This design was run with a modified .lib file in place of the original IHP SG13G2 PDK's. Gate delays, capacitances and power were changed (see the excerpt below), so these are not the results of the original IHP SG13G2. The PDK's .lef, .gds and wire RC files are unchanged.

==> src/rtl/video_reg_pkg.sv <==
// rtl/video_reg_pkg.sv - register map, status bits and field widths for video_reg_file
package video_reg_pkg;
    localparam int ADDR_W  = 7;
    localparam int DATA_W  = 8;
    localparam int COLOR_W = 12;
    localparam int SX_W    = 10;
    localparam int SY_W    = 9;
    localparam int FRAME_W = 6;

    localparam logic [ADDR_W-1:0] REG_FG_LO  = 7'h00;
    localparam logic [ADDR_W-1:0] REG_FG_HI  = 7'h01;
    localparam logic [ADDR_W-1:0] REG_BG_LO  = 7'h02;
    localparam logic [ADDR_W-1:0] REG_BG_HI  = 7'h03;
    localparam logic [ADDR_W-1:0] REG_SX_LO  = 7'h04;
    localparam logic [ADDR_W-1:0] REG_SX_HI  = 7'h05;
    localparam logic [ADDR_W-1:0] REG_SY_LO  = 7'h06;
    localparam logic [ADDR_W-1:0] REG_SY_HI  = 7'h07;
    localparam logic [ADDR_W-1:0] REG_FRAME  = 7'h08;
    localparam logic [ADDR_W-1:0] REG_STATUS = 7'h09;

    localparam int STATUS_PEND   = 0;
    localparam int STATUS_IRQ_EN = 1;
endpackage

==> src/rtl/video_reg_if.sv <==
// rtl/video_reg_if.sv - strobe-based rd/wr/addr/data register bus
interface video_reg_if;
    import video_reg_pkg::*;
    logic              cs;
    logic              rd;
    logic              wr;
    logic [ADDR_W-1:0] addr;
    logic [DATA_W-1:0] data;
    logic [DATA_W-1:0] rdata;
    logic              rd_valid;

    modport master (output cs, rd, wr, addr, data, input rdata, rd_valid);
    modport slave  (input cs, rd, wr, addr, data, output rdata, rd_valid);
endinterface

==> src/rtl/video_reg_file_sync_edge.sv <==
// rtl/video_reg_file_sync_edge.sv - 2-flop synchronizer with registered rising-edge pulse
module sync_edge (
    input  logic clk_100mhz,
    input  logic rstn_i,
    input  logic din,
    output logic pulse
);
    logic s1, s2, s2_d;

    // All flops clear to 0 so an input already high at reset release still yields an edge.
    always_ff @(posedge clk_100mhz or negedge rstn_i) begin
        if (!rstn_i) begin
            s1    <= 1'b0;
            s2    <= 1'b0;
            s2_d  <= 1'b0;
            pulse <= 1'b0;
        end else begin
            s1    <= din;
            s2    <= s1;
            s2_d  <= s2;
            pulse <= s2 & ~s2_d;
        end
    end
endmodule

==> src/rtl/video_reg_file.sv <==
// rtl/video_reg_file.sv - double-buffered colour/scroll/frame register file committed at vsync
module video_reg_file
    import video_reg_pkg::*;
#(
    parameter bit                 VSYNC_ACTIVE_LOW = 1'b1,
    parameter logic [COLOR_W-1:0] FG_RESET         = 12'hFFF,
    parameter logic [COLOR_W-1:0] BG_RESET         = 12'h000
) (
    input  logic               clk_100mhz,
    input  logic               rstn_i,
    video_reg_if.slave         bus,
    input  logic               vsync,
    output logic [COLOR_W-1:0] fg_color,
    output logic [COLOR_W-1:0] bg_color,
    output logic [SX_W-1:0]    scroll_x,
    output logic [SY_W-1:0]    scroll_y,
    output logic [FRAME_W-1:0] frame_count,
    output logic               irq
);
    logic rd_pulse, wr_pulse, vs_pulse;
    logic rd_go, wr_go;
    logic [COLOR_W-1:0] fg_stg, bg_stg;
    logic [SX_W-1:0]    sx_stg;
    logic [SY_W-1:0]    sy_stg;
    logic               pend, irq_en;
    logic [DATA_W-1:0]  rd_mux;

    sync_edge u_rd (.clk_100mhz(clk_100mhz), .rstn_i(rstn_i), .din(bus.rd), .pulse(rd_pulse));
    sync_edge u_wr (.clk_100mhz(clk_100mhz), .rstn_i(rstn_i), .din(bus.wr), .pulse(wr_pulse));
    sync_edge u_vs (.clk_100mhz(clk_100mhz), .rstn_i(rstn_i),
                    .din(vsync ^ VSYNC_ACTIVE_LOW), .pulse(vs_pulse));

    // A write edge coinciding with a read edge suppresses the read.
    assign wr_go = wr_pulse & bus.cs;
    assign rd_go = rd_pulse & bus.cs & ~wr_pulse;

    always_comb begin
        rd_mux = '0;
        case (bus.addr)
            REG_FG_LO:  rd_mux      = fg_stg[7:0];
            REG_FG_HI:  rd_mux[3:0] = fg_stg[11:8];
            REG_BG_LO:  rd_mux      = bg_stg[7:0];
            REG_BG_HI:  rd_mux[3:0] = bg_stg[11:8];
            REG_SX_LO:  rd_mux      = sx_stg[7:0];
            REG_SX_HI:  rd_mux[1:0] = sx_stg[9:8];
            REG_SY_LO:  rd_mux      = sy_stg[7:0];
            REG_SY_HI:  rd_mux[0]   = sy_stg[8];
            REG_FRAME:  rd_mux[FRAME_W-1:0] = frame_count;
            REG_STATUS: begin
                rd_mux[STATUS_PEND]   = pend;
                rd_mux[STATUS_IRQ_EN] = irq_en;
            end
            default: ;
        endcase
    end

    always_ff @(posedge clk_100mhz or negedge rstn_i) begin
        if (!rstn_i) begin
            fg_stg       <= FG_RESET;
            bg_stg       <= BG_RESET;
            sx_stg       <= '0;
            sy_stg       <= '0;
            fg_color     <= FG_RESET;
            bg_color     <= BG_RESET;
            scroll_x     <= '0;
            scroll_y     <= '0;
            frame_count  <= '0;
            pend         <= 1'b0;
            irq_en       <= 1'b0;
            irq          <= 1'b0;
            bus.rdata    <= '0;
            bus.rd_valid <= 1'b0;
        end else begin
            bus.rd_valid <= rd_go;
            if (rd_go)
                bus.rdata <= rd_mux;

            // Commit reads the staging values as they stood before any same-cycle write.
            if (vs_pulse) begin
                fg_color    <= fg_stg;
                bg_color    <= bg_stg;
                scroll_x    <= sx_stg;
                scroll_y    <= sy_stg;
                frame_count <= frame_count + 1'b1;
            end

            if (wr_go) begin
                case (bus.addr)
                    REG_FG_LO:  fg_stg[7:0]  <= bus.data;
                    REG_FG_HI:  fg_stg[11:8] <= bus.data[3:0];
                    REG_BG_LO:  bg_stg[7:0]  <= bus.data;
                    REG_BG_HI:  bg_stg[11:8] <= bus.data[3:0];
                    REG_SX_LO:  sx_stg[7:0]  <= bus.data;
                    REG_SX_HI:  sx_stg[9:8]  <= bus.data[1:0];
                    REG_SY_LO:  sy_stg[7:0]  <= bus.data;
                    REG_SY_HI:  sy_stg[8]    <= bus.data[0];
                    REG_STATUS: irq_en       <= bus.data[STATUS_IRQ_EN];
                    default: ;
                endcase
            end

            if (vs_pulse)
                pend <= 1'b1;
            else if (wr_go && bus.addr == REG_STATUS && bus.data[STATUS_PEND])
                pend <= 1'b0;

            irq <= pend & irq_en;
        end
    end
endmodule

==> src/flat_wrapper.sv <==
// flat-port wrapper written by rule: the top's interface ports become plain ports
module video_reg_file_flat import video_reg_pkg::*;
#(
    parameter bit                 VSYNC_ACTIVE_LOW = 1'b1,
    parameter logic [COLOR_W-1:0] FG_RESET         = 12'hFFF,
    parameter logic [COLOR_W-1:0] BG_RESET         = 12'h000
)
  (clk_100mhz, rstn_i, vsync, fg_color, bg_color, scroll_x, scroll_y, frame_count, irq, bus_cs, bus_rd, bus_wr, bus_addr, bus_data, bus_rdata, bus_rd_valid);
  video_reg_if bus_i ();
  input  logic clk_100mhz;
  input  logic rstn_i;
  input  logic vsync;
  output logic [COLOR_W-1:0] fg_color;
  output logic [COLOR_W-1:0] bg_color;
  output logic [SX_W-1:0] scroll_x;
  output logic [SY_W-1:0] scroll_y;
  output logic [FRAME_W-1:0] frame_count;
  output logic irq;
  input wire logic [$bits(bus_i.cs)-1:0] bus_cs;
  input wire logic [$bits(bus_i.rd)-1:0] bus_rd;
  input wire logic [$bits(bus_i.wr)-1:0] bus_wr;
  input wire logic [$bits(bus_i.addr)-1:0] bus_addr;
  input wire logic [$bits(bus_i.data)-1:0] bus_data;
  output wire logic [$bits(bus_i.rdata)-1:0] bus_rdata;
  output wire logic [$bits(bus_i.rd_valid)-1:0] bus_rd_valid;
  assign bus_i.cs = bus_cs;
  assign bus_i.rd = bus_rd;
  assign bus_i.wr = bus_wr;
  assign bus_i.addr = bus_addr;
  assign bus_i.data = bus_data;
  assign bus_rdata = bus_i.rdata;
  assign bus_rd_valid = bus_i.rd_valid;
  video_reg_file #(.VSYNC_ACTIVE_LOW(VSYNC_ACTIVE_LOW), .FG_RESET(FG_RESET), .BG_RESET(BG_RESET)) u_core (.clk_100mhz(clk_100mhz), .rstn_i(rstn_i), .bus(bus_i), .vsync(vsync), .fg_color(fg_color), .bg_color(bg_color), .scroll_x(scroll_x), .scroll_y(scroll_y), .frame_count(frame_count), .irq(irq));
endmodule
==> config.mk <==
export PLATFORM = ihp-sg13g2
export DESIGN_NAME = video_reg_file_flat
export DESIGN_NICKNAME = d
export VERILOG_FILES = /design/src/rtl/video_reg_pkg.sv /design/src/rtl/video_reg_if.sv /design/src/rtl/video_reg_file_sync_edge.sv /design/src/rtl/video_reg_file.sv /design/src/flat_wrapper.sv
export SDC_FILE = /design/constraint.sdc
export NUM_CORES = 1
export LEC_CHECK = 0
export ABC_CLOCK_PERIOD_IN_PS = 1000
export BUFFER_PORTS_ARGS = -buffer_cell sg13g2_buf_2
export CAP_MARGIN = 20
export CORE_UTILIZATION = 50
export CTS_CLUSTER_DIAMETER = 50
export DETAILED_ROUTE_END_ITERATION = 10
export LIB_FILES = /design/modified/sg13g2_stdcell_typ_1p20V_25C.lib
export PLACE_DENSITY = 0.83
export SLEW_MARGIN = 25
export SYNTH_ARGS = -nofsm -noshare
export SYNTH_HDL_FRONTEND = slang
export SYNTH_SLANG_ARGS = --single-unit
==> constraint.sdc <==
create_clock -name clk_100mhz -period 1 [get_ports clk_100mhz]
set_clock_uncertainty 0.15 [all_clocks]
set_input_delay 0 -clock clk_100mhz [delete_from_list [all_inputs] [get_ports clk_100mhz]]
set_output_delay 0 -clock clk_100mhz [all_outputs]
set_load 0.05 [all_outputs]
==> ihp-sg13g2_excerpts/config.mk <==
# Some lines of ihp-sg13g2/config.mk
# The design's config.mk overrides what is set with ?=.
export DONT_USE_CELLS += \
sg13g2_lgcp_1 \
sg13g2_sighold \
sg13g2_slgcp_1 \
sg13g2_dfrbp_2
export IO_PLACER_V ?= Metal2
export IO_PLACER_H ?= Metal3
export CORE_MARGIN ?= 17.5
export PLACE_DENSITY ?= 0.65
export MIN_ROUTING_LAYER    ?= Metal2
export MAX_ROUTING_LAYER    ?= Metal5
==> ihp-sg13g2_excerpts/tech.lef <==
# Some lines of ihp-sg13g2/lef/sg13g2_tech.lef
LAYER Metal2
  TYPE ROUTING ;
  DIRECTION VERTICAL ;
  PITCH 0.48 ;
  WIDTH 0.20 ;
END Metal2
LAYER Metal3
  TYPE ROUTING ;
  DIRECTION HORIZONTAL ;
  PITCH 0.42 ;
  WIDTH 0.20 ;
END Metal3
LAYER Metal4
  TYPE ROUTING ;
  DIRECTION VERTICAL ;
  PITCH 0.48 ;
  WIDTH 0.20 ;
END Metal4
LAYER Metal5
  TYPE ROUTING ;
  DIRECTION HORIZONTAL ;
  PITCH 0.42 ;
  WIDTH 0.20 ;
END Metal5
# Some lines of ihp-sg13g2/lef/sg13g2_stdcell.lef
SITE CoreSite
  CLASS CORE ;
  SIZE 0.48 BY 3.78 ;
END CoreSite
==> ihp-sg13g2_excerpts/setRC.tcl <==
# Some lines of ihp-sg13g2/setRC.tcl
# kohm/um and pF/um, for estimates until the routed wires are extracted.
set_layer_rc -layer Metal2 -resistance 2.53519E-03 -capacitance 1.69121E-04
set_layer_rc -layer Metal3 -resistance 1.54329E-03 -capacitance 1.82832E-04
set_layer_rc -layer Metal4 -resistance 6.31424E-04 -capacitance 1.66454E-04
set_layer_rc -layer Metal5 -resistance 6.84051E-04 -capacitance 8.57431E-05
set_wire_rc -signal -resistance 2.07259E-03 -capacitance 1.73072E-04
set_wire_rc -clock -resistance 2.48603E-03 -capacitance 1.44812E-04
==> ihp-sg13g2_excerpts/modified/cells.lib <==
/* modified .lib (not the original values) */
/* An excerpt, not the whole library; the values are the modified ones that the flow read. Cells:
   for some kinds of gate, the type with the most instances after synthesis of run 1. Some cells of
   the worst setup path after layout of run 1 are included. Some of that path's arcs have their
   delay table, with only the index points near the path's slews and loads. Of an arc's conditions,
   only those that set its delay on the path are kept. Further tables are examples, with their first
   few index points only. Other cells, attributes and tables are omitted. */
/* /design/modified/sg13g2_stdcell_typ_1p20V_25C.lib (modified) */
library (sg13g2_stdcell_typ_1p20V_25C) {
  delay_model : table_lookup;
  capacitive_load_unit (1,pf);
  leakage_power_unit : "1pW";
  time_unit : "1ns";
  voltage_unit : "1V";
  nom_voltage : 1.2;
  power_lut_template (POWER_7x7ds1) {
    variable_1 : input_transition_time;
    variable_2 : total_output_net_capacitance;
  }
  lu_table_template (TIMING_DELAY_7x7ds1) {
    variable_1 : input_net_transition;
    variable_2 : total_output_net_capacitance;
  }
  power_lut_template (passive_POWER_7x1ds1) {
    variable_1 : input_transition_time;
  }
  cell (sg13g2_a22oi_1) {
    area : 10.8486;
    cell_leakage_power : 147.197;
    pin (Y) {
      direction : "output";
      function : "!((A1*A2)+(B1*B2))";
      max_capacitance : 0.3;
      timing () {
        related_pin : "A1";
        timing_sense : negative_unate;
        timing_type : combinational;
        cell_rise (TIMING_DELAY_7x7ds1) {
          index_1 ("0.0186, 0.0966, 0.174");
          index_2 ("0.001, 0.0234");
          values ( \
            "0.0686756, 0.235648", \
            "0.104176, 0.277947", \
            "0.125286, 0.313155" \
          );
        }
      }
    }
    pin (A1) {
      direction : "input";
      capacitance : 0.00453127;
    }
    pin (A2) {
      direction : "input";
      capacitance : 0.00451971;
    }
    pin (B1) {
      direction : "input";
      capacitance : 0.00443529;
    }
    pin (B2) {
      direction : "input";
      capacitance : 0.00440247;
    }
  }
  cell (sg13g2_and2_1) {
    area : 9.072;
    cell_leakage_power : 145.867;
    pin (X) {
      direction : "output";
      function : "(A*B)";
      max_capacitance : 0.3;
      timing () {
        related_pin : "A";
        timing_sense : positive_unate;
        timing_type : combinational;
        cell_rise (TIMING_DELAY_7x7ds1) {
          index_1 ("0.0186, 0.0966");
          index_2 ("0.001, 0.0234, 0.039");
          values ( \
            "0.0755791, 0.153993, 0.203815", \
            "0.112275, 0.191799, 0.241534" \
          );
        }
      }
    }
    pin (A) {
      direction : "input";
      capacitance : 0.00343246;
    }
    pin (B) {
      direction : "input";
      capacitance : 0.00342376;
    }
  }
  cell (sg13g2_buf_1) {
    area : 7.2576;
    cell_leakage_power : 98.1821;
    pin (X) {
      direction : "output";
      function : "A";
      max_capacitance : 0.3;
      timing () {
        related_pin : "A";
        timing_sense : positive_unate;
        timing_type : combinational;
        cell_rise (TIMING_DELAY_7x7ds1) {
          index_1 ("0.0966, 0.174");
          index_2 ("0.001, 0.0234");
          values ( \
            "0.0705282, 0.126844", \
            "0.0882198, 0.145162" \
          );
        }
      }
    }
    pin (A) {
      direction : "input";
      capacitance : 0.00233129;
    }
  }
  cell (sg13g2_dfrbpq_1) {
    area : 48.9888;
    cell_leakage_power : 382.887;
    pin (Q) {
      direction : "output";
      function : "IQ";
      max_capacitance : 0.3;
    }
    pin (CLK) {
      direction : "input";
      capacitance : 0.00318513;
      internal_power () {
        rise_power (passive_POWER_7x1ds1) {
          index_1 ("0.0186, 0.0966");
          values ( \
            "0.00607574, 0.00586328" \
          );
        }
      }
    }
    pin (D) {
      direction : "input";
      capacitance : 0.00163256;
    }
    pin (RESET_B) {
      direction : "input";
      capacitance : 0.00584966;
    }
    ff (IQ,IQN) {
      clear : "RESET_B'";
      clocked_on : "CLK";
      next_state : "D";
    }
  }
  cell (sg13g2_dfrbpq_2) {
    area : 50.8032;
    pin (Q) {
      direction : "output";
      function : "IQ";
      max_capacitance : 0.6;
      timing () {
        related_pin : "CLK";
        timing_sense : non_unate;
        timing_type : rising_edge;
        cell_rise (TIMING_DELAY_7x7ds1) {
          index_1 ("0.0186, 0.0966");
          index_2 ("0.001, 0.0468");
          values ( \
            "0.167479, 0.239245", \
            "0.205028, 0.276785" \
          );
        }
      }
    }
    pin (CLK) {
      direction : "input";
      capacitance : 0.00319592;
    }
    pin (D) {
      direction : "input";
      capacitance : 0.00163677;
    }
    pin (RESET_B) {
      direction : "input";
      capacitance : 0.00590033;
    }
    ff (IQ,IQN) {
      clear : "RESET_B'";
      clocked_on : "CLK";
      next_state : "D";
    }
  }
  cell (sg13g2_inv_1) {
    area : 5.4432;
    cell_leakage_power : 79.384;
    pin (Y) {
      direction : "output";
      function : "!(A)";
      max_capacitance : 0.3;
      timing () {
        related_pin : "A";
        timing_sense : negative_unate;
        timing_type : combinational;
        cell_rise (TIMING_DELAY_7x7ds1) {
          index_1 ("0.0186, 0.0966, 0.174");
          index_2 ("0.001, 0.0234, 0.039");
          values ( \
            "0.0195365, 0.0806521, 0.12173", \
            "0.0378417, 0.12101, 0.163725", \
            "0.0469863, 0.152978, 0.200675" \
          );
        }
      }
    }
    pin (A) {
      direction : "input";
      capacitance : 0.00412913;
    }
  }
  cell (sg13g2_mux2_1) {
    area : 18.144;
    cell_leakage_power : 273.436;
    pin (X) {
      direction : "output";
      function : "(!S*A0)+(S*A1)";
      max_capacitance : 0.3;
      timing () {
        related_pin : "S";
        timing_sense : negative_unate;
        timing_type : combinational;
        when : "(A0 * !A1)";
        cell_rise (TIMING_DELAY_7x7ds1) {
          index_1 ("0.0186, 0.0966");
          index_2 ("0.001, 0.0234");
          values ( \
            "0.115562, 0.184804", \
            "0.148863, 0.218209" \
          );
        }
      }
      internal_power () {
        related_pin : "S";
        rise_power (POWER_7x7ds1) {
          index_1 ("0.0186, 0.0966, 0.174");
          index_2 ("0.001, 0.0234");
          values ( \
            "0.00925831, 0.00964652", \
            "0.00916514, 0.00953366", \
            "0.00913331, 0.00942962" \
          );
        }
      }
    }
    pin (A0) {
      direction : "input";
      capacitance : 0.00400399;
    }
    pin (A1) {
      direction : "input";
      capacitance : 0.00415384;
    }
    pin (S) {
      direction : "input";
      capacitance : 0.00727245;
    }
  }
  cell (sg13g2_nand2_1) {
    area : 7.2576;
    cell_leakage_power : 54.4346;
    pin (Y) {
      direction : "output";
      function : "!(A*B)";
      max_capacitance : 0.3;
    }
    pin (A) {
      direction : "input";
      capacitance : 0.00303023;
    }
    pin (B) {
      direction : "input";
      capacitance : 0.00312703;
    }
  }
  cell (sg13g2_nand2_2) {
    area : 10.8864;
    pin (Y) {
      direction : "output";
      function : "!(A*B)";
      max_capacitance : 0.6;
      timing () {
        related_pin : "A";
        timing_sense : negative_unate;
        timing_type : combinational;
        cell_fall (TIMING_DELAY_7x7ds1) {
          index_1 ("0.0186, 0.0966");
          index_2 ("0.001, 0.0468");
          values ( \
            "0.0244279, 0.113069", \
            "0.0428245, 0.149499" \
          );
        }
      }
    }
    pin (A) {
      direction : "input";
      capacitance : 0.0058712;
    }
    pin (B) {
      direction : "input";
      capacitance : 0.00599879;
    }
  }
  cell (sg13g2_nor2_1) {
    area : 7.2576;
    cell_leakage_power : 100.337;
    pin (Y) {
      direction : "output";
      function : "!(A+B)";
      max_capacitance : 0.3;
    }
    pin (A) {
      direction : "input";
      capacitance : 0.00413532;
    }
    pin (B) {
      direction : "input";
      capacitance : 0.00396992;
    }
  }
  cell (sg13g2_nor4_2) {
    area : 21.7728;
    pin (Y) {
      direction : "output";
      function : "!(A+B+C+D)";
      max_capacitance : 0.6;
      timing () {
        related_pin : "D";
        timing_sense : negative_unate;
        timing_type : combinational;
        cell_rise (TIMING_DELAY_7x7ds1) {
          index_1 ("0.0186, 0.0966");
          index_2 ("0.001, 0.0468");
          values ( \
            "0.0666245, 0.363708", \
            "0.0925948, 0.391118" \
          );
        }
      }
    }
    pin (A) {
      direction : "input";
      capacitance : 0.00783208;
    }
    pin (B) {
      direction : "input";
      capacitance : 0.00777534;
    }
    pin (C) {
      direction : "input";
      capacitance : 0.007714;
    }
    pin (D) {
      direction : "input";
      capacitance : 0.0075262;
    }
  }
  cell (sg13g2_o21ai_1) {
    area : 9.072;
    cell_leakage_power : 134.238;
    pin (Y) {
      direction : "output";
      function : "!((A1+A2)*B1)";
      max_capacitance : 0.3;
      timing () {
        related_pin : "A1";
        timing_sense : negative_unate;
        timing_type : combinational;
        cell_rise (TIMING_DELAY_7x7ds1) {
          index_1 ("0.0186, 0.0966, 0.174");
          index_2 ("0.001, 0.0234");
          values ( \
            "0.05481, 0.183374", \
            "0.0781856, 0.209946", \
            "0.0933849, 0.232687" \
          );
        }
      }
      internal_power () {
        related_pin : "B1";
        rise_power (POWER_7x7ds1) {
          index_1 ("0.0186, 0.0966, 0.174");
          index_2 ("0.001, 0.0234, 0.039");
          values ( \
            "0.00126008, 0.0016422, 0.00163653", \
            "0.00114597, 0.00146658, 0.00149558", \
            "0.00125629, 0.00135895, 0.00146041" \
          );
        }
      }
    }
    pin (A1) {
      direction : "input";
      capacitance : 0.00343898;
    }
    pin (A2) {
      direction : "input";
      capacitance : 0.00340741;
    }
    pin (B1) {
      direction : "input";
      capacitance : 0.00327382;
    }
  }
  cell (sg13g2_or2_1) {
    area : 9.072;
    cell_leakage_power : 106.852;
    pin (X) {
      direction : "output";
      function : "(A+B)";
      max_capacitance : 0.3;
      timing () {
        related_pin : "A";
        timing_sense : positive_unate;
        timing_type : combinational;
        cell_rise (TIMING_DELAY_7x7ds1) {
          index_1 ("0.0186, 0.0966, 0.174");
          index_2 ("0.001, 0.0234");
          values ( \
            "0.0450934, 0.0978728", \
            "0.0748243, 0.128022", \
            "0.0939976, 0.147891" \
          );
        }
      }
    }
    pin (A) {
      direction : "input";
      capacitance : 0.00301187;
    }
    pin (B) {
      direction : "input";
      capacitance : 0.00280249;
    }
  }
  cell (sg13g2_xnor2_1) {
    area : 14.5152;
    cell_leakage_power : 218.139;
    pin (Y) {
      direction : "output";
      function : "!(A^B)";
      max_capacitance : 0.3;
      timing () {
        related_pin : "A";
        timing_sense : non_unate;
        timing_type : combinational;
        cell_rise (TIMING_DELAY_7x7ds1) {
          index_1 ("0.0186, 0.0966, 0.174");
          index_2 ("0.001, 0.0234");
          values ( \
            "0.0527642, 0.180823", \
            "0.0794797, 0.212026", \
            "0.0960758, 0.238976" \
          );
        }
      }
    }
    pin (A) {
      direction : "input";
      capacitance : 0.00697102;
    }
    pin (B) {
      direction : "input";
      capacitance : 0.0063095;
    }
  }
}
The following results are with the modified .lib, not the original.
==> Cells and area after synthesis of run 1, for the excerpt's cell types <==
{ "synth_cells_by_type": {"columns": ["lib_cell", "count", "area_um2"], "rows": [
  ["dfrbpq_1", 116, 5682.7],
  ["mux2_1", 68, 1233.8],
  ["o21ai_1", 42, 381.0],
  ["nand2_1", 42, 304.8],
  ["inv_1", 24, 130.6],
  ["buf_1", 15, 108.9],
  ["nor2_1", 14, 101.6],
  ["a22oi_1", 12, 130.2],
  ["xnor2_1", 4, 58.1],
  ["and2_1", 4, 36.3],
  ["or2_1", 3, 27.2],
  ["nor4_2", 2, 43.5],
  ["nand2_2", 1, 10.9],
  ["other types (19)", 55, 600.6],
  ["total", 402, 8850.2]
]} }

==> Slew, load and delay along the final worst setup path of run 1 <==
Loads are pin plus wire capacitance. Wire resistance can move a delay away from a plain table lookup.
{ "layout_path_start": {"path_type": "register -> register", "launch_clk_at_ns": 0.3603} }
{ "layout_path_arcs": {"columns": ["lib_cell", "arc", "edge_in_out", "wire_delay_in_ns", "input_transition_ns", "load_cap_pF", "cell_delay_ns", "out_arrival_ns"], "rows": [
  ["dfrbpq_2", "CLK -> Q", "rise -> rise", 0.0000, 0.0315, 0.0196, 0.2026, 0.5630],
  ["nand2_2", "A -> Y", "rise -> fall", 0.0003, 0.0520, 0.0134, 0.0584, 0.6216],
  ["nor4_2", "D -> Y", "fall -> rise", 0.0001, 0.0484, 0.0072, 0.1167, 0.7384],
  ["buf_1", "A -> X", "rise -> rise", 0.0001, 0.1298, 0.0070, 0.0932, 0.8317],
  ["nand2_2", "A -> Y", "rise -> fall", 0.0001, 0.0347, 0.0260, 0.0784, 0.9102],
  ["buf_8", "A -> X", "fall -> fall", 0.0003, 0.0774, 0.0606, 0.0946, 1.0051],
  ["mux2_1", "S -> X", "fall -> rise", 0.0015, 0.0329, 0.0107, 0.1516, 1.1582]
]} }
{ "layout_capture": {"t_arrival_ns": 1.1584, "t_required_ns": 1.0915, "path_slack_ns": -0.0670} }

The following results are with the modified .lib, not the original.
==> metrics.csv, run 1 <==
metric,value,unit
status,finished with violations,
violations,"negative hold slack, max-fanout violations, negative setup slack",
drv_fanout,1,
yosysTopAreaCellShare,0.642,
holdCritStartpoint,bus_data[7],
nNetsFinal,675,
vias_per_cell,6.03,
finalCritPeriodShare,1.07,
placementRows,34,
crit_required,1.09,ns
crit_path_cell_trace,"nand2_2, nor4_2, buf_1, nand2_2, buf_8, mux2_1",
crit_path_max_incr_delay,0.20,ns
cp-end-kind,flip-flop,
vdd_drop_max,17.6,mV
grt_max_degree,17,
yosysUniqueCellTypes,32,
synth_cells,402,
slew_violations,0,
crit_slowest_cell,dfrbpq_2,
h-tree-depth,5,
r2r-start,u_core.u_wr.pulse,
hold-worst-slack,-0.277,ns
grt-ovfl-total,0,
use_metal2,0.246,
die-area,28200,um2
syn-num-nets,423,
r2r_slack,-0.07,ns
track_usage,0.0910,
regArea,5710,um2
wl_per_cell,28.6,um
clkSinkCount,116,
ioPinCount,80,
worstPathArrival,1.16,ns
vias,4002,
syn-cell-area,8850,um2
worst_path_most_repeated_cell,nand2_2,
drc,0,
die_height,168,um
post-synth-top-count-cell,dfrbpq_1,
num_antenna_cells,0,
hpwl,12900,um
cts_tree,built,
clock.fmax,0.937,GHz
timing.critical_path.from,u_core.u_wr.pulse,
core,17000,um2
leakagePower,344,nW
finalHoldViolations,4,
powerDensity,745,nW/um2
gr-usage-metal4,0.00339,
rr_worst_depth,6,
tightest_slew,0.234,ns
synth_ff_type,dfrbpq_1,
maxCapViolations,0,
yosysSeqAreaShare,0.642,
setup_viol,31,
antenna_found_initial,0,
slew_headroom,0.907,
drtIter0Drc,282,
ys_ff_latch,116,
hold_path_depth,2,
syn_to_final_growth,36.7,%
cts.path.max_buffers,3,
grt_pass1_vias,4159,
worstSetupPathType,flip-flop to flip-flop,
multi_input_area,2870,um2
syn-mean-instance-area,22.0,um2
finalCriticalPeriod,1.07,ns
crit_fanout,6,
die_w,168,um
r2r-end,u_core.bg_stg[5],
synth_top_cell_by_area,dfrbpq_1,
p_total,9.01,mW
synthTopCellsByCount,"dfrbpq_1, mux2_1, nand2_1, o21ai_1, inv_1",
startpoint_type,flip-flop,
grt_pass1_wl,29000,um
ant_nets,0,
initial_utilization,0.520,
synth_area_leaders,"dfrbpq_1, mux2_1, o21ai_1, nand2_1, inv_1",
n_fill_cell,690,
hold_class,input port to flip-flop,
finalWirelength,19000,um
setup_ws,-0.0670,ns
busiest_layer,Metal2,
yosysWarnings,1,
taps,0,
numCtsBuffers,49,
holdPathEnd,u_core.fg_stg[7],
drive_gt1_frac,0.325,
io_buffers,79,
rsz0062_at_grt,true,
finalWeightedCongestion,0.504,
cts.reportedPaths.clkPinSlew,0.04,ns
clk_latency,0.37,ns
drt_pre_antenna_iters,5,
cts-root-buf,buf_4,
grtUsagemetal3,0.128,
[worst max path at each step]
stage / endpoint / slack (ns) / cells past startpoint
2_1_floorplan: u_core.sy_stg[0] / -0.07 / 6
3_3_place_gp: u_core.sy_stg[2] / -0.09 / 7
5_1_grt: u_core.bg_stg[5] / -0.12 / 6
6_report: u_core.bg_stg[5] / -0.07 / 6
4_1_cts: u_core.fg_stg[7] / -0.02 / 6
3_5_place_dp: u_core.sy_stg[1] / -0.11 / 7
[worst max-delay path: cells and delay by family (launching register included)]
family,cells,cell delay [ns]
DFF,1,0.20
and+or+nand+nor,3,0.26
buffers and inverters,2,0.18
muxes,1,0.15
[per-layer routing]
| metal | wire length, um | part of all wire |
|---|---|---|
| Metal5 | 44 | 0.0023 |
| Metal4 | 773 | 0.041 |
| Metal2 | 10600 | 0.56 |
| Metal3 | 7580 | 0.40 |
[cell usage in the layout, fill, tap and decap left out, types with 10 or more instances in the layout]
cell type / Yosys / layout
a22oi_1: 12 / 12
buf_1: 15 / 73
buf_2: 7 / 100
buf_4: 1 / 53
buf_8: 1 / 27
dfrbpq_1: 116 / 101
dfrbpq_2: 0 / 15
dlygate4sd3_1: 0 / 33
inv_1: 24 / 22
mux2_1: 68 / 68
nand2_1: 42 / 37
nor2_1: 14 / 10
o21ai_1: 42 / 42
[logic make-up after synthesis]
group / Yosys count / share of synthesized area
compound gates: 67 / 0.0740
mux: 68 / 0.139
xor+xnor: 6 / 0.00984
simple gates: 97 / 0.0962
flops: 116 / 0.642
buf+inv: 48 / 0.0385
[final cells by class]
cell class,instances,share of cell area
clock buffer,61,0.0852
inverter,24,0.0111
multi-input combinational,238,0.238
sequential,116,0.472
timing repair buffer,225,0.194
[sequential cells by signal (all words and copies together) (netlist names), 6 cells and up]
register            flops
u_core.bg_color        12
u_core.bg_stg          12
u_core.fg_color        12
u_core.fg_stg          12
u_core.scroll_x        10
u_core.sx_stg          10
u_core.scroll_y         9
u_core.sy_stg           9
u_core.bus.rdata        8
u_core.frame_count      6
[stage by stage]
stage | TNS (ns) | utilization | setup WS, ns | area (um2) | std cells
finish | -0.931 | 0.711 | -0.0670 | 12100 | 664
global route | -2.39 | 0.711 | -0.118 | 12100 | 664
CTS | -0.220 | 0.698 | -0.0237 | 11900 | 650
detailed placement | -2.56 | 0.605 | -0.109 | 10300 | 557
global placement | -1.37 | 0.605 | -0.0856 | 10300 | 557
floorplan | -0.577 | - | -0.0707 | 8890 | 402
[repair_timing]
item                                    4_1_cts  5_1_grt
hold buffers                                 32        1
gates resized for setup                       8       28
setup buffers                                 0       15
hold endpoints to repair                    106        8
pin swaps                                    11       21
cloned                                        0        0
endpoints found under the setup margin       45       56
[report_power, final]
group	internal, mW	switching (mW)
Sequential	3.64	0.129
Combinational	0.401	0.731
Clock	2.55	1.56
Total	6.59	2.43
No activity file was read; power rests on OpenSTA's default activity.
==> inputs of run 2 (changes only) <==
Settings changed: ABC_CLOCK_PERIOD_IN_PS 1000 to 1100, CORE_UTILIZATION 50 to 55, PLACE_DENSITY 0.83 to 0.86.
Clock period 1 ns to 1.1 ns, I/O delays scaled along.
The following results are with the modified .lib, not the original.
==> metrics.csv, run 2 (synthesis results as in run 1) <==
metric,value,unit
status,finished with violations,
violations,"max-fanout violations, negative setup slack",
maxCapViolations,0,
power_frac_seq,0.425,
timing.critical_path.from,bus_addr[4],
hpwl,12400,um
leakagePower,298,nW
hold-worst-slack,0.0415,ns
n_fill_cell,606,
startpoint_type,input port,
grt_pass1_vias,3913,
r2r-start,u_core.u_wr.pulse,
setup_viol,1,
crit_required,1.18,ns
finalHoldViolations,0,
p_int,5.94,mW
drtIter0Drc,199,
cts.reportedPaths.clkPinSlew,0.03,ns
ioPinCount,80,
instances_no_fill,629,
crit_fanout,8,
numPlacedInstances,531,
drt_pre_antenna_iters,4,
grt-ovfl-total,0,
cts.path.max_buffers,3,
clk_latency,0.36,ns
placementRows,33,
power_switching,2.15,mW
crit_path_max_incr_delay,0.31,ns
die_w,162,um
cts_tree,built,
clkSinkCount,116,
slew_headroom,0.910,
numCtsBuffers,49,
nNetsFinal,639,
vias,3684,
setup_ws,-0.00282,ns
core,15700,um2
die-area,26200,um2
worstSetupPathType,input port to flip-flop,
crit_path_cell_trace,"dlygate4sd3_1, buf_2, or3_1, buf_2, nor3_1, buf_1, nand2b_1, o21ai_1, mux2_1",
grt_pass1_wl,27000,um
hold_class,input port to flip-flop,
vdd_drop_max,15.4,mV
drive_gt1_frac,0.288,
drv_fanout,1,
pwr-share-comb,0.115,
mostFrequentLayoutCells,"dfrbpq_1, buf_2, mux2_1",
pre_cts_slack,-0.0489,ns
syn_to_final_growth,31.5,%
finalCriticalPeriod,1.10,ns
io_buffers,79,
cts-root-buf,buf_4,
clkPwrFrac,0.460,
crit_slowest_cell,dlygate4sd3_1,
tightest_slew,0.225,ns
worst_path_most_repeated_cell,buf_2,
finalWeightedCongestion,0.501,
finalCritPeriodShare,1.00,
final_util,0.739,
ant_nets,0,
p_sw_frac,0.266,
grt_max_degree,17,
powerDensity,695,nW/um2
wl_per_cell,28.1,um
finalWirelength,17700,um
cp-end-kind,flip-flop,
taps,0,
track_usage,0.0909,
drc,0,
holdCritStartpoint,bus_data[3],
worstPathArrival,1.18,ns
clock.fmax,0.907,GHz
antenna_found_initial,0,
hold_path_depth,3,
die_height,162,um
final_common_cell,dfrbpq_1,
slew_violations,0,
initial_utilization,0.562,
vias_per_cell,5.86,
rsz0062_at_grt,true,
num_antenna_cells,0,
h-tree-depth,5,
rr_worst_depth,5,
[run 2: worst max-delay path: cells and delay by family]
kind | cells | cell delay, ns
AO/OA/AOI/OAI | 1 | 0.07
buffers and inverters | 4 | 0.63
multiplexers | 1 | 0.13
AND/OR/NAND/NOR | 3 | 0.35
[run 2: stage by stage]
| stage | area, um2 | power [mW] | TNS [ns] |
|---|---|---|---|
| 6_report | 11600 | 8.09 | -0.00282 |
| 5_1_grt | 11600 | 8.40 | -0.116 |
| 4_1_cts | 11500 | 8.06 | 0 |
| 3_5_place_dp | 9990 | 4.31 | -0.158 |
| 3_3_place_gp | 9990 | 4.28 | 0 |
| 2_1_floorplan | 8850 | 3.95 | 0 |
[run 2: repair_timing]
item | in CTS | in global routing
endpoints found under the hold margin | 98 | 13
pin swaps | 2 | 11
hold buffers | 28 | 5
setup buffers | 2 | 1
endpoints found under the setup margin | 1 | 17
cloned | 0 | 0
gates resized for setup | 0 | 12
[run 2: power by group through the flow]
stage | combinational [mW] | clock (mW) | sequential, mW
after floorplan | 0.264 | 0 | 3.68
after global placement | 0.823 | 0 | 3.46
after detailed placement | 0.846 | 0 | 3.46
after CTS | 0.906 | 3.72 | 3.43
after global routing | 0.987 | 3.96 | 3.46
final | 0.928 | 3.72 | 3.44
[run 2: routing by layer]
layer,GRT usage,routed length (um),up-vias
Metal5,0,0,-
Metal4,0.00226,409,0
Metal3,0.131,6970,78
Metal2,0.243,10300,1679
Metal1,-,-,1927
[run 2: final timing paths]
check,slack (ns),endpoint
min in group asynchronous,0.14,u_core.sy_stg[3]
worst max register to register,0.01,u_core.bg_stg[11]
worst max-delay path,-0.003,u_core.bus.rdata[2]
worst min-delay path,0.04,u_core.sx_stg[3]
worst min register to register,0.05,u_core.u_vs.s2
max in group asynchronous,0.34,u_core.frame_count[5]
[run 2: layout make-up]
| cell class | instances | area (um2) | share of cell area |
|---|---|---|---|
| Clock buffer | 62 | 1040 | 0.0892 |
| Inverter | 24 | 132 | 0.0114 |
| Multi-Input combinational cell | 238 | 2840 | 0.245 |
| Sequential cell | 116 | 5690 | 0.489 |
| Timing Repair Buffer | 189 | 1930 | 0.166 |
==> inputs of run 3 (changes only) <==
Settings changed: ABC_AREA set to 1.
The following results are with the modified .lib, not the original.
==> metrics.csv, run 3 <==
metric,value,unit
numCtsBuffers,49,
worstSetupPathType,flip-flop to flip-flop,
initial_utilization,0.558,
hold-worst-slack,0.0402,ns
syn-num-nets,485,
grt_max_degree,17,
clock.fmax,0.801,GHz
drtIter0Drc,627,
clkSinkCount,116,
powerDensity,714,nW/um2
slew_headroom,0.898,
syn-mean-instance-area,18.9,um2
leakagePower,297,nW
ioPinCount,80,
setup_ws,-0.149,ns
taps,0,
syn_to_final_growth,32.6,%
h-tree-depth,5,
vdd_drop_max,11.4,mV
clk_latency,0.37,ns
cts_hold_buf,31,
status,finished with violations,
slew_violations,0,
crit_required,1.19,ns
io_buffers,79,
cts.reportedPaths.clkPinSlew,0.04,ns
drive_gt1_frac,0.269,
hpwl,13000,um
final_common_cell,dfrbpq_1,
setup_viol,19,
synth_ff_type,dfrbpq_1,
worstPathArrival,1.34,ns
hold_class,input port to flip-flop,
vias_per_cell,6.85,
startpoint_type,flip-flop,
grt-ovfl-total,0,
grt_pass1_wl,32400,um
die_height,161,um
core,15700,um2
tightest_slew,0.255,ns
maxCapViolations,0,
nNetsFinal,710,
synthTopCellsByCount,"dfrbpq_1, nand2_1, o21ai_1",
vias,4789,
cp-end-kind,flip-flop,
synth_cells,464,
drv_fanout,1,
yosysWarnings,1,
synth_top_cell_by_area,dfrbpq_1,
rsz0062_at_grt,true,
placementRows,33,
crit_fanout,7,
finalWirelength,24300,um
die_w,161,um
wl_per_cell,34.8,um
drc,0,
syn-cell-area,8760,um2
drt_pre_antenna_iters,4,
finalWeightedCongestion,0.475,
rr_worst_depth,7,
cts-root-buf,buf_4,
die-area,26000,um2
hold_path_depth,5,
final_util,0.741,
synth_area_leaders,"dfrbpq_1, nand2_1, o21ai_1, mux2_1, inv_1",
ant_nets,0,
grt_pass1_vias,4377,
cts_tree,built,
finalHoldViolations,0,
cts.path.max_buffers,3,
num_antenna_cells,0,
finalCriticalPeriod,1.25,ns
violations,"max-fanout violations, negative setup slack",
yosysUniqueCellTypes,21,
yosysSeqAreaShare,0.649,
antenna_found_initial,0,
post-synth-top-count-cell,dfrbpq_1,
ys_ff_latch,116,
finalCritPeriodShare,1.14,
p_total,8.30,mW
mostFrequentLayoutCells,"dfrbpq_1, nand2_1, buf_2",
yosysTopAreaCellShare,0.649,
track_usage,0.113,
==> run 3: cell families (layout without fill, tap and decap cells) <==
family,after synthesis,count (layout),synth area share
AOI/OAI and AO/OA,78,78,0.0808
xor gates and xnor gates,5,5,0.00829
buffers and inverters,64,299,0.0443
DFF,116,116,0.649
muxes,28,28,0.0580
and+or+nand+nor,173,173,0.160
==> run 3: final timing paths <==
kind	from	end	slack [ns]
max	u_core.u_wr.pulse	u_core.bus.rdata[2]	-0.15
max reg2reg	u_core.u_wr.pulse	u_core.bus.rdata[2]	-0.15
max in group asynchronous	rstn_i	u_core.bus.rdata[7]	0.33
min reg2reg	u_core.u_rd.s1	u_core.u_rd.s2	0.05
min in group asynchronous	rstn_i	u_core.u_wr.pulse	0.14
min	bus_addr[6]	u_core.irq_en	0.04
==> run 3: cell type report <==
| type | instances | area [um2] |
|---|---|---|
| Sequential cell | 116 | 5690 |
| Multi-Input combinational cell | 284 | 2720 |
| Clock buffer | 61 | 1030 |
| Timing Repair Buffer | 187 | 1890 |
| Fill cell | 577 | 4070 |
| Inverter | 51 | 290 |
==> run 3: critical path: stages, from the launching register on <==
cell and delay [ns]:
dfrbpq_2 0.20, nand3b_1 0.19, inv_2 0.12, o21ai_1 0.08, nor2_1 0.13, nand2b_1 0.08, o21ai_1 0.11, inv_1 0.07
==> run 3: timing repair <==
action / CTS / global route
gates resized for setup: 3 / 26
setup buffers: 0 / 19
endpoints found under the hold margin: 107 / 1
pin swaps: 0 / 12
endpoints found under the setup margin: 6 / 61
==> run 3: report_power, final <==
group | internal (mW) | switching, mW | total [mW]
combinational | 0.298 | 0.710 | 1.01
clock | 2.32 | 1.52 | 3.84
sequential | 3.32 | 0.131 | 3.45
==> run 3: routing by layer <==
| layer | wire length, um | global-route usage | vias to the layer above |
|---|---|---|---|
| Metal1 | - | - | 2061 |
| Metal2 | 11500 | 0.295 | 2240 |
| Metal3 | 8980 | 0.153 | 463 |
| Metal4 | 3690 | 0.0267 | 25 |
| Metal5 | 147 | 0 | - |
==> run 3: per-stage QoR <==
step | setup WS (ns) | setup TNS (ns) | cell area [um2] | instances
2_1_floorplan | 0.00631 | 0 | 8770 | 464
3_3_place_gp | 0.0172 | 0 | 9880 | 591
3_5_place_dp | -0.0372 | -0.0568 | 9880 | 591
4_1_cts | 0.00186 | 0 | 11400 | 683
5_1_grt | -0.141 | -0.978 | 11600 | 699
6_report | -0.149 | -0.696 | 11600 | 699
